$ cat src/rtl/lcd_fill_spi.sv
// Streams one RGB565 colour to every pixel of an SPI LCD panel:
// a 0x2C memory-write command, then PIXELS hi/lo byte pairs.
module lcd_fill_spi #(
  parameter int PIXELS  = 57600,
  parameter int CLK_DIV = 2
) (
  input  logic        clock,
  input  logic        reset,
  input  logic [15:0] color,
  input  logic        ready,
  output logic        spi_sclk,
  output logic        spi_mosi,
  output logic        spi_cs_n,
  output logic        spi_dc,
  output logic        busy,
  output logic        done
);

  localparam int PW = $clog2(PIXELS + 1);

  typedef enum logic [2:0] {
    IDLE,
    CMD,
    PIX_HI,
    PIX_LO,
    GAP
  } state_t;

  state_t r_state;
  state_t w_next;

  logic [15:0]   r_col;
  logic [15:0]   r_pend_col;
  logic          r_pend;
  logic [7:0]    r_div;
  logic          r_half;
  logic [2:0]    r_bit;
  logic [PW-1:0] r_pix;

  logic        w_half_end;
  logic        w_bit_end;
  logic        w_byte_end;
  logic        w_last_pix;
  logic        w_req;
  logic [15:0] w_req_col;
  logic        w_enter_cmd;
  logic        w_active;
  logic [7:0]  w_byte;

  assign w_half_end = (r_div == 8'(CLK_DIV - 1));
  assign w_bit_end  = w_half_end & r_half;
  assign w_byte_end = w_bit_end & (r_bit == 3'd7);
  assign w_last_pix = (r_pix == PW'(PIXELS - 1));

  // A strobe arriving on the GAP exit cycle wins over an older pending one.
  assign w_req     = ready | r_pend;
  assign w_req_col = ready ? color : r_pend_col;

  assign w_enter_cmd = (w_next == CMD) && (r_state != CMD);

  always_comb begin
    w_next = r_state;
    unique case (r_state)
      IDLE:   if (ready) w_next = CMD;
      CMD:    if (w_byte_end) w_next = PIX_HI;
      PIX_HI: if (w_byte_end) w_next = PIX_LO;
      PIX_LO: begin
        if (w_byte_end) begin
          w_next = w_last_pix ? GAP : PIX_HI;
        end
      end
      GAP:    if (w_bit_end) w_next = w_req ? CMD : IDLE;
      default: w_next = IDLE;
    endcase
  end

  always_ff @(posedge clock) begin
    if (reset) r_state <= IDLE;
    else       r_state <= w_next;
  end

  always_ff @(posedge clock) begin
    if (reset) begin
      r_div      <= '0;
      r_half     <= 1'b0;
      r_bit      <= '0;
      r_pix      <= '0;
      r_col      <= '0;
      r_pend     <= 1'b0;
      r_pend_col <= '0;
    end else begin
      if (r_state == IDLE) begin
        r_div  <= '0;
        r_half <= 1'b0;
        r_bit  <= '0;
      end else if (w_half_end) begin
        r_div  <= '0;
        r_half <= ~r_half;
        // GAP reuses the bit timer for its length but sends no bits.
        if (r_half && r_state != GAP) r_bit <= r_bit + 3'd1;
      end else begin
        r_div <= r_div + 8'd1;
      end

      if (w_enter_cmd) begin
        r_pix <= '0;
      end else if (r_state == PIX_LO && w_byte_end &&
                   r_pix != PW'(PIXELS)) begin
        r_pix <= r_pix + PW'(1);
      end

      if (w_enter_cmd) begin
        r_col  <= w_req_col;
        r_pend <= 1'b0;
      end else if (ready && r_state != IDLE) begin
        r_pend     <= 1'b1;
        r_pend_col <= color;
      end
    end
  end

  always_comb begin
    w_byte = 8'h00;
    unique case (1'b1)
      r_state == CMD:    w_byte = 8'h2C;
      r_state == PIX_HI: w_byte = r_col[15:8];
      r_state == PIX_LO: w_byte = r_col[7:0];
      default:           w_byte = 8'h00;
    endcase
  end

  assign w_active = (r_state == CMD) || (r_state == PIX_HI) ||
                    (r_state == PIX_LO);

  assign spi_cs_n = ~w_active;
  assign spi_dc   = (r_state == PIX_HI) || (r_state == PIX_LO);
  assign spi_sclk = w_active & r_half;
  assign spi_mosi = w_active & w_byte[~r_bit];
  assign busy     = (r_state != IDLE);
  assign done     = (r_state == GAP) && (r_div == 8'd0) && !r_half;

endmodule

$ cat config.mk
export PLATFORM = ihp-sg13g2
export DESIGN_NAME = lcd_fill_spi
export DESIGN_NICKNAME = d
export VERILOG_FILES = /design/src/rtl/lcd_fill_spi.sv
export SDC_FILE = /design/constraint.sdc
export NUM_CORES = 1
export LEC_CHECK = 0
export ABC_AREA = 1
export BUFFER_PORTS_ARGS = -buffer_cell sg13g2_buf_2
export CAP_MARGIN = 20
export CORE_MARGIN = 22
export CORE_UTILIZATION = 42
export DETAILED_ROUTE_END_ITERATION = 7
export PLACE_DENSITY = 0.59
export RECOVER_POWER = 25
export SYNTH_ARGS = -nofsm -noshare
export SYNTH_HDL_FRONTEND = slang
export SYNTH_SLANG_ARGS = --single-unit
$ cat constraint.sdc
create_clock -name clock -period 1.2 [get_ports clock]
set_input_delay 0.18 -clock clock [delete_from_list [all_inputs] [get_ports clock]]
set_output_delay 0.18 -clock clock [all_outputs]
set_load 0.05 [all_outputs]
==> results of run 1 <==
## state kept, by name, indices dropped and copies added, names as in the netlist
signal,cells
r_state,3
r_pend,1
r_div,8
r_pix,16
r_col,16
r_half,1
r_bit,3
r_pend_col,16
## layout by cell type, fill, tap and decap left out, drive strengths merged
| master | Yosys | final |
|---|---|---|
| nor2 | 83 | 83 |
| inv | 65 | 65 |
| o21ai | 37 | 37 |
| tiehi | 1 | 64 |
| nand3b | 2 | 2 |
| a21oi | 56 | 56 |
| a221oi | 1 | 1 |
| buf | 15 | 182 |
| nor4 | 3 | 3 |
| nand2b | 3 | 3 |
| nand2 | 56 | 56 |
| dfrbpq | 64 | 64 |
| a22oi | 5 | 5 |
| nor3 | 24 | 24 |
| nor2b | 7 | 7 |
| nand4 | 2 | 2 |
| nand3 | 7 | 7 |
| a21o | 1 | 1 |
| xnor2 | 1 | 1 |
## final cells by class
| class | instances | area share [%] |
|---|---|---|
| inverter | 65 | 4.39 |
| clock buffer | 32 | 5.63 |
| sequential | 64 | 35.4 |
| tie | 64 | 5.23 |
| timing repair buffer | 150 | 18.7 |
| multi-input combinational | 288 | 30.7 |
## power by group through the flow
stage,sequential (mW),clock [mW],combinational [mW]
after floorplan,3.01,0,0.159
after global placement,3.02,0,0.266
after detailed placement,3.02,0,0.268
after CTS,2.99,1.82,0.293
after global routing,2.99,1.92,0.418
final,2.99,1.78,0.379
## layer usage
| layer | share of wire, % | global-route usage, % | wire length [um] |
|---|---|---|---|
| Metal3 | 41 | 9.55 | 4850 |
| Metal4 | 0.97 | 0.0516 | 114 |
| Metal5 | 0 | 0 | 0 |
| Metal2 | 58 | 14.9 | 6760 |
## metrics by stage
stage               TNS, ps  instances  instance area [sq um]  util [%]  setup WS, ps
CTS                   -3720        649                   8250      58.7          -319
finish                -6940        663                   8890      63.2          -317
global placement      -1730        604                   7490      53.2          -109
floorplan             -83.7        496                   6560         -         -33.1
detailed placement    -3490        604                   7490      53.2          -154
global route         -12150        663                   8890      63.2          -420
## cell families after synthesis
family,after synthesis
XOR/XNOR,1
other,1
AND/OR/NAND/NOR,187
flip-flops,64
buffers and inverters,80
AO/OA/AOI/OAI,100
## path summary, 6_finish.rpt
kind,startpoint,endpoint,slack [ps],depth (start not counted)
max reg2reg,r_div[7],r_col[0],-180,16
max,r_state[2],spi_mosi,-320,9
min,reset,r_state[1],30,2
min reg2reg,r_pix[14],r_pix[14],290,2
## repair_timing
action	CTS	global route
pin swaps	12	25
hold buffers	0	0
endpoints found under the setup margin	50	62
setup buffers	15	17
resized for setup	33	86
==> impl_metrics.csv, run 1 <==
group,metric,value,unit
sta,relSlewSlack,90.5,%
sta,slew_viol_final,0,
synthesis,synthXorXnorAreaFrac,0.239,%
worst_setup_path,endpoint_kind,"output pin",
global_route,grt_pass1_wl,18300,um
pwr,p_seq_share,58.0,%
worst_setup_path,arrival,1340,ps
final_layout,multiInputGateArea,2730,sq um
sta,fin_crit_sh,126,%
sta,clock_skew,5.12,ps
global_route,grt_max_degree,17,
final_layout,drive_gt1_share,24.6,%
pwr,power_switching,0.863,mW
synthesis,yosys_warnings,1,
worst_setup_path,path_buf_inv,3,
synthesis,synthTopCellsByArea,"dfrbpq_1 (52%), nor2_1 (9.3%), a21oi_1 (8.4%), nand2_1 (6.0%), inv_1 (5.6%)",
die,die_h,164,um
pwr,irDropWorstVdd,0.0105,V
die,pin_count,25,
synthesis,ys_ff_latch,64,
status,violations,"fanout limit, setup timing",
synthesis,synth_top_area_share,51.5,%
status,status,"finished, violations left",
clocking,cts_tree,"done",
pwr,p_total,5.15,mW
final_layout,antennaDiodeCount,0,
die,die_area,27000,sq um
drt,drt-pass1-iter-count,4,
pwr,swShare,16.7,%
pwr,clkPwrFrac,34.6,%
clocking,cts-htree-levels,4,
synthesis,synth_most_common_cell,"nor2_1",
worst_setup_path,critical_path_class,"reg -> out",
final_layout,nNetsFinal,669,
clocking,numCtsBuffers,17,
synthesis,synth_ff_type,"dfrbpq_1",
placed_design,hpwl,8540,um
final_layout,syn_to_final_growth,46.1,%
sta,worstMarginPinSlew,237,ps
synthesis,yosys.area_share.simple,25.0,%
sta,fin_ws,-317,ps
placed_design,gp_congestion,0.486,
global_route,overflow,0,
drt,drc,0,
drt,vias_per_cell,4.88,
synthesis,synth_compound_area_share,15.2,%
worst_setup_path,crit_required,1020,ps
sta,finalHoldViolCount,0,
drt,vias,3235,
synthesis,synth_comb_area_leader,"simple AND/OR/NAND/NOR gates",
worst_setup_path,cp_top_family,"simple AND/OR/NAND/NOR gates",
pwr,combPwrFrac,7.4,%
clocking,clock-sinks,64,
synthesis,synth_commonest_cells,"nor2_1 (78), dfrbpq_1 (64), inv_1 (63), a21oi_1 (56), nand2_1 (50)",
synthesis,post_synth_num_cell_types,26,
clocking,clk_pin_slew,30,ps
die,die_w,164,um
worst_hold_path,hp-class,"in -> reg",
die,taps,0,
sta,drv_fanout,1,
drt,drt_wl_total,11700,um
drt,wl_per_cell,17.7,um
pwr,leakagePower,371,nW
clocking,clockRootBuffer,"buf_4",
worst_setup_path,path_cells,"inv_4, nand2_2, nor2_2, buf_2, a22oi_1, o21ai_1, a21oi_2, nor2_2, buf_8",
drt,ant_nets,0,
clocking,clk_latency,330,ps
worst_setup_path,crit_path_frequent_cell,"nor2_2",
worst_setup_path,crit_path_start_kind,"flip-flop",
synthesis,syn-cell-area,6080,sq um
final_layout,seqCellArea,3150,sq um
synthesis,postSynthCellCount,433,
worst_setup_path,max_stage_delay,190,ps
synthesis,synth_top_area_cell,"dfrbpq_1",
sta,fmax,0.659,GHz
sta,whs,33.2,ps
worst_setup_path,critPathSlowestCell,"dfrbpq_2",
die,rows,31,
sta,rsz0062_at_grt,"true",
synthesis,syn_area_per_cell,14.1,sq um
worst_setup_path,crit_fanout,5,
pwr,cellPowerDensity,580,nW/um^2
global_route,grt.total_usage,5.96,%
synthesis,synth.mux.area_fraction,0,%
synthesis,ys_seq_area_share,51.5,%
sta,setup_viol,52,
global_route,antenna_found_initial,0,
die,initial_core_util,43.3,%
placed_design,io_buffers,24,
clocking,clockBufferDepth,2,
drt,drt_iter0_drc,128,
run,maxCapViolations,0,
sta,period_minus_slack,1520,ps
pwr,internal-power,4.29,mW
final_layout,fillers,772,
global_route,grt_pass1_vias,3302,
die,core_area,14100,sq um
(Power assumes the default switching activity.)
==> run 2, diff against run 1 <==
--- a/config.mk
+++ b/config.mk
@@ -8,10 +8,12 @@
 export ABC_AREA = 1
 export BUFFER_PORTS_ARGS = -buffer_cell sg13g2_buf_2
 export CAP_MARGIN = 20
+export CELL_PAD_IN_SITES_DETAIL_PLACEMENT = 0
+export CELL_PAD_IN_SITES_GLOBAL_PLACEMENT = 1
 export CORE_MARGIN = 22
 export CORE_UTILIZATION = 42
 export DETAILED_ROUTE_END_ITERATION = 7
-export PLACE_DENSITY = 0.59
+export PLACE_DENSITY = 0.73
 export RECOVER_POWER = 25
 export SYNTH_ARGS = -nofsm -noshare
 export SYNTH_HDL_FRONTEND = slang
==> run 2 against run 1 <==
Compared with the run above:
- the run still ends with fanout limit, setup timing unresolved
- non-clock buffer count decreased by 11
- maximum frequency decreased by 1.4%
- sequential share of layout area increased by 0.25 points
- clock power about the same
- setup slack got worse by 21 ps
- count of clock-buffer cells in the layout unchanged
- register-to-register slack improved by 40 ps
- die area unchanged
- utilization decreased by 0.41 points
- critical path type unchanged
==> impl_metrics.csv, run 2 (synthesis results as in run 1) <==
group,metric,value,unit
clocking,cts_tree,"done",
clocking,clockBufferDepth,2,
placed_design,gp_congestion,0.485,
sta,worstMarginPinSlew,188,ps
global_route,busiest_layer,"Metal2",
worst_setup_path,arrival,1360,ps
final_layout,antennaDiodeCount,0,
clocking,clock-sinks,64,
sta,whs,61.6,ps
drt,vias_per_cell,4.84,
pwr,p_seq_share,57.9,%
pwr,swShare,16.7,%
drt,drt-pass1-iter-count,4,
global_route,grt_pass1_wl,18800,um
pwr,power_switching,0.863,mW
worst_hold_path,hp-class,"in -> reg",
final_layout,drive_gt1_share,24.7,%
final_layout,final_util,62.8,%
placed_design,place_ws,-177,ps
final_layout,nNetsFinal,658,
worst_setup_path,r2r-start,"r_state[2]",
global_route,grt.total_usage,6.06,%
pwr,combPwrFrac,7.6,%
drt,drt_wl_total,11600,um
global_route,antenna_found_initial,0,
worst_setup_path,crit_required,1020,ps
global_route,gr-usage-metal3,9.17,%
placed_design,dp.cells,601,
status,violations,"fanout limit, setup timing",
worst_setup_path,critical_path_class,"reg -> out",
worst_hold_path,hold_start,"color[15]",
sta,fmax,0.650,GHz
placed_design,io_buffers,24,
clocking,clockRootBuffer,"buf_4",
pwr,cellPowerDensity,585,nW/um^2
die,rows,31,
worst_setup_path,crit_path_start_kind,"flip-flop",
global_route,grtUsagemetal4,0,%
final_layout,fillers,737,
sta,period_minus_slack,1540,ps
worst_setup_path,endpoint_kind,"output pin",
run,maxCapViolations,0,
sta,setup_viol,54,
worst_setup_path,crit_fanout,7,
sta,clock_skew,4.82,ps
die,die_w,164,um
die,pin_count,25,
drt,drt_iter0_drc,119,
global_route,grt_pass1_vias,3272,
drt,ant_nets,0,
placed_design,dpl_cell_area,7410,sq um
sta,slew_viol_final,0,
final_layout,final_common_cell,"buf_1",
clocking,hold_buffers,0,
sta,drv_fanout,1,
clocking,cts-htree-levels,4,
clocking,clk_latency,330,ps
clocking,clk_pin_slew,30,ps
final_layout,syn_to_final_growth,45.2,%
final_layout,final_cell_mix,"buf_1 (98), tiehi (64), dfrbpq_1 (57)",
drt,wl_per_cell,17.8,um
sta,fin_crit_sh,128,%
sta,finalHoldViolCount,0,
sta,relSlewSlack,92.5,%
drt,wl_metal4,383,um
sta,rsz0062_at_grt,"true",
die,core_area,14100,sq um
die,die_h,164,um
global_route,overflow,0,
drt,vias,3158,
status,status,"finished, violations left",
drt,metal3WireLength,4640,um
pwr,clkPwrFrac,34.5,%
die,taps,0,
sta,setup_tns,-5210,ps
placed_design,hpwl,8450,um
die,initial_core_util,43.3,%
sta,fin_ws,-338,ps
drt,drc,0,
global_route,grtUsagemetal2,15.9,%
drt,wl_metal2,6560,um
final_layout,top_regs,"r_col (16), r_pend_col (16), r_pix (16)",
die,die_area,27000,sq um
global_route,grt_max_degree,17,
pwr,internal-power,4.30,mW
clocking,numCtsBuffers,17,
final_layout,stdcell_count,652,
worst_setup_path,crit_path_start,"r_state[2]",
pwr,p_total,5.17,mW
pwr,leakagePower,382,nW
pwr,irDropWorstVdd,0.00923,V
final_layout,fin_area,8830,sq um
-- run 2: cell count changes in the layout (fill, tap and decap cells not counted), moves of 4 or more --
cell,before,now
a21oi_1,48,43
a21oi_2,8,13
buf_1,107,98
nor3_1,10,14
nor3_2,14,10
-- run 2: path summary, 6_finish.rpt --
path                            cells after the start             end  slack, ps
worst max-delay path                                9        spi_mosi       -340
worst max register to register                     10       r_pix[15]       -140
worst min register to register                      1        r_div[0]        290
worst min-delay path                                3  r_pend_col[15]         60
-- run 2: worst max-delay path: stages, from the launching register on --
cell      delay (ps)
dfrbpq_2         190
inv_4             30
nand2_2           80
nor2_2           150
buf_2            110
a22oi_1           80
o21ai_1          100
a21oi_1           90
nor2_2            90
buf_8            110
-- run 2: cell type report --
class / count / area, sq um / share of cell area [%]
Tie cell: 64 / 464 / 5.26
Inverter: 65 / 381 / 4.31
Timing Repair Buffer: 139 / 1600 / 18.1
Sequential cell: 64 / 3150 / 35.6
Clock buffer: 32 / 501 / 5.67
Multi-Input combinational cell: 288 / 2740 / 31.0
-- run 2: per-layer routing --
layer   share of wire [%]  vias to the layer above
Metal1                  -                     1807
Metal3                 40                       41
Metal4                3.3                        0
Metal2                 57                     1310
Metal5                  0                        -
-- run 2: power groups by stage --
| stage | logic (mW) | registers [mW] | clock network, mW |
|---|---|---|---|
| floorplan | 0.159 | 3.01 | 0 |
| global placement | 0.247 | 3.02 | 0 |
| detailed placement | 0.251 | 3.02 | 0 |
| CTS | 0.331 | 2.99 | 1.83 |
| global route | 0.431 | 2.99 | 1.92 |
| finish | 0.392 | 2.99 | 1.78 |
-- run 2: what timing repair did --
action / 4_1_cts / 5_1_grt
pin swaps: 13 / 12
setup buffers: 12 / 9
endpoints found under the setup margin: 51 / 61
resized for setup: 67 / 59
==> run 3, diff against run 2 <==
--- a/config.mk
+++ b/config.mk
@@ -10,8 +10,10 @@
 export CAP_MARGIN = 20
 export CELL_PAD_IN_SITES_DETAIL_PLACEMENT = 0
 export CELL_PAD_IN_SITES_GLOBAL_PLACEMENT = 1
+export CORE_ASPECT_RATIO = 0.75
 export CORE_MARGIN = 22
 export CORE_UTILIZATION = 42
+export CTS_BUF_LIST = sg13g2_buf_4 sg13g2_buf_8
 export DETAILED_ROUTE_END_ITERATION = 7
 export PLACE_DENSITY = 0.73
 export RECOVER_POWER = 25
==> run 3 against run 2 <==
Compared with the run above:
- the flow still finishes with violations (fanout limit, setup timing)
- design area rose by 2.8%
- final cell count rose by 2.6%
- power fell by 1.1%
- register-to-register slack got worse by 110 ps
- sequential share of layout area fell by 0.96 points
- sequential power barely moved
- sequential cell count did not move
- clock skew rose by 7.6 ps
- global-route usage rose by 0.49 points
- via count rose by 5.8%
==> impl_metrics.csv, run 3 (synthesis results as in run 1) <==
group,metric,value,unit
status,status,"finished, violations left",
status,violations,"fanout limit, setup timing",
sta,setup_viol,47,
clocking,cts_tree,"done",
final_layout,top_regs,"r_col (16), r_pend_col (16), r_pix (16)",
worst_setup_path,r2r-end,"r_state[1]",
clocking,clk_latency,230,ps
worst_hold_path,hold_start,"color[9]",
die,initial_core_util,43.0,%
final_layout,syn_to_final_growth,49.2,%
pwr,irDropWorstVdd,0.00830,V
worst_setup_path,max_stage_delay,190,ps
worst_hold_path,holdPathEnd,"r_pend_col[9]",
die,die_h,148,um
worst_setup_path,endpoint_kind,"output pin",
worst_setup_path,crit_fanout,5,
run,maxCapViolations,0,
clocking,clockRootBuffer,"buf_8",
worst_setup_path,reg2reg_slack,-250,ps
worst_setup_path,critPathSlowestCell,"dfrbpq_2",
sta,drv_fanout,1,
sta,finalHoldViolCount,0,
final_layout,final_common_cell,"buf_1",
worst_hold_path,min_path_cells,3,
clocking,clock-sinks,64,
worst_setup_path,path_cells,"inv_4, nand2_2, nor2_2, buf_1, nand2_2, o21ai_1, a21oi_1, o21ai_1, a221oi_1, nor2_2, buf_8",
worst_setup_path,arrival,1280,ps
global_route,grtUsagemetal4,0,%
sta,worstMarginPinSlew,227,ps
sta,fmax,0.685,GHz
die,die_w,183,um
die,taps,0,
worst_setup_path,crit_path_start_kind,"flip-flop",
final_layout,nNetsFinal,675,
die,pin_count,25,
sta,period_minus_slack,1460,ps
sta,clock_skew,12.4,ps
clocking,cts-htree-levels,4,
sta,relSlewSlack,90.9,%
die,core_area,14200,sq um
drt,drt_iter0_drc,134,
sta,fin_crit_sh,122,%
die,rows,27,
worst_setup_path,path_buf_inv,3,
drt,ant_nets,0,
pwr,cellPowerDensity,563,nW/um^2
clocking,clk_pin_slew,30,ps
drt,drc,0,
global_route,antenna_found_initial,0,
global_route,gr-usage-metal3,11.1,%
global_route,grt_max_degree,17,
final_layout,seqCellArea,3150,sq um
worst_hold_path,hp-class,"in -> reg",
drt,vias,3340,
drt,drt_wl_total,12400,um
worst_setup_path,crit_required,1020,ps
drt,drt-pass1-iter-count,4,
worst_setup_path,cp_top_family,"simple AND/OR/NAND/NOR gates",
final_layout,fillers,770,
global_route,grt_pass1_vias,3486,
final_layout,multiInputGateArea,2790,sq um
global_route,overflow,0,
pwr,leakagePower,369,nW
placed_design,gp_congestion,0.494,
sta,slew_viol_final,0,
placed_design,io_buffers,24,
drt,wl_per_cell,18.6,um
global_route,grtUsagemetal2,15.6,%
sta,fin_ws,-261,ps
global_route,grt.total_usage,6.54,%
placed_design,place_ws,-200,ps
worst_setup_path,r2r-start,"r_state[2]",
global_route,grt_pass1_wl,20100,um
worst_setup_path,critical_path_class,"reg -> out",
die,die_area,27100,sq um
global_route,busiest_layer,"Metal2",
clocking,hold_buffers,0,
final_layout,stdcell_count,669,
final_layout,final_cell_mix,"buf_1 (98), inv_1 (69), tiehi (64)",
sta,rsz0062_at_grt,"true",
drt,vias_per_cell,4.99,
placed_design,hpwl,8630,um
placed_design,dp.cells,598,
final_layout,drive_gt1_share,26.8,%
clocking,numCtsBuffers,17,
worst_setup_path,reg2reg_depth,17,
clocking,clockBufferDepth,2,
final_layout,antennaDiodeCount,0,
## run 3: cell types whose count changed in the layout (fill, tap and decap cells not counted), moves of 3 or more
cell     delta
inv_1      +13
nand2_1     -5
nor3_1      -3
nand2_2     +5
nor3_2      +3
nor2_1      -6
buf_16      +3
nor2_2      +6
## run 3: final cells by class
class / instances / area share, %
tie: 64 / 5.12
clock inverter: 15 / 0.900
inverter: 65 / 4.36
sequential: 64 / 34.7
clock buffer: 17 / 4.42
timing repair buffer: 156 / 19.8
multi-input combinational: 288 / 30.8
## run 3: routing by layer
metal   up-vias  wire length [um]
Metal1     1841                 -
Metal2     1446              6540
Metal3       53              5610
Metal4        0               301
Metal5        -                 0
## run 3: tightest hold or removal path: stages
cell and delay (ps):
buf_2 60, o21ai_1 80, a21oi_1 30
## run 3: timing repair
item                                   in CTS  in global routing
setup endpoints to repair                  44                 61
pin swaps                                  23                 26
setup buffers                              39                 16
endpoints found under the hold margin       0                  0
resized for setup                          74                 59
gates cloned                                0                  0
## run 3: where the power goes
group | internal, mW | switching (mW) | total, mW
clock | 1.07 | 0.658 | 1.72
sequential | 2.97 | 0.0206 | 3.00
combinational | 0.182 | 0.207 | 0.389
total | 4.22 | 0.886 | 5.11
## run 3: worst max path at each step
stage                     slack, ps  depth (start not counted)        from             end
after floorplan                 -30                          3  r_state[1]            done
after CTS                      -220                         10  r_state[2]        spi_mosi
after global placement          -80                         12    r_div[5]        r_pix[6]
final                          -260                         11  r_state[2]        spi_mosi
after detailed placement       -200                         15    r_div[6]  r_pend_col[13]
after global routing           -410                         10  r_state[2]        spi_mosi
## run 3: metrics by stage
| stage | power (mW) | util, % | setup TNS (ps) | cell area, sq um | hold slack [ps] |
|---|---|---|---|---|---|
| floorplan | 3.17 | - | -83.7 | 6560 | 233 |
| global route | 5.28 | 64.1 | -9230 | 9080 | 140 |
| global placement | 3.29 | 52.7 | -534 | 7460 | 280 |
| detailed placement | 3.29 | 52.8 | -2970 | 7470 | 287 |
| CTS | 5.12 | 61.8 | -2330 | 8750 | 147 |
| finish | 5.11 | 64.1 | -2930 | 9080 | 162 |
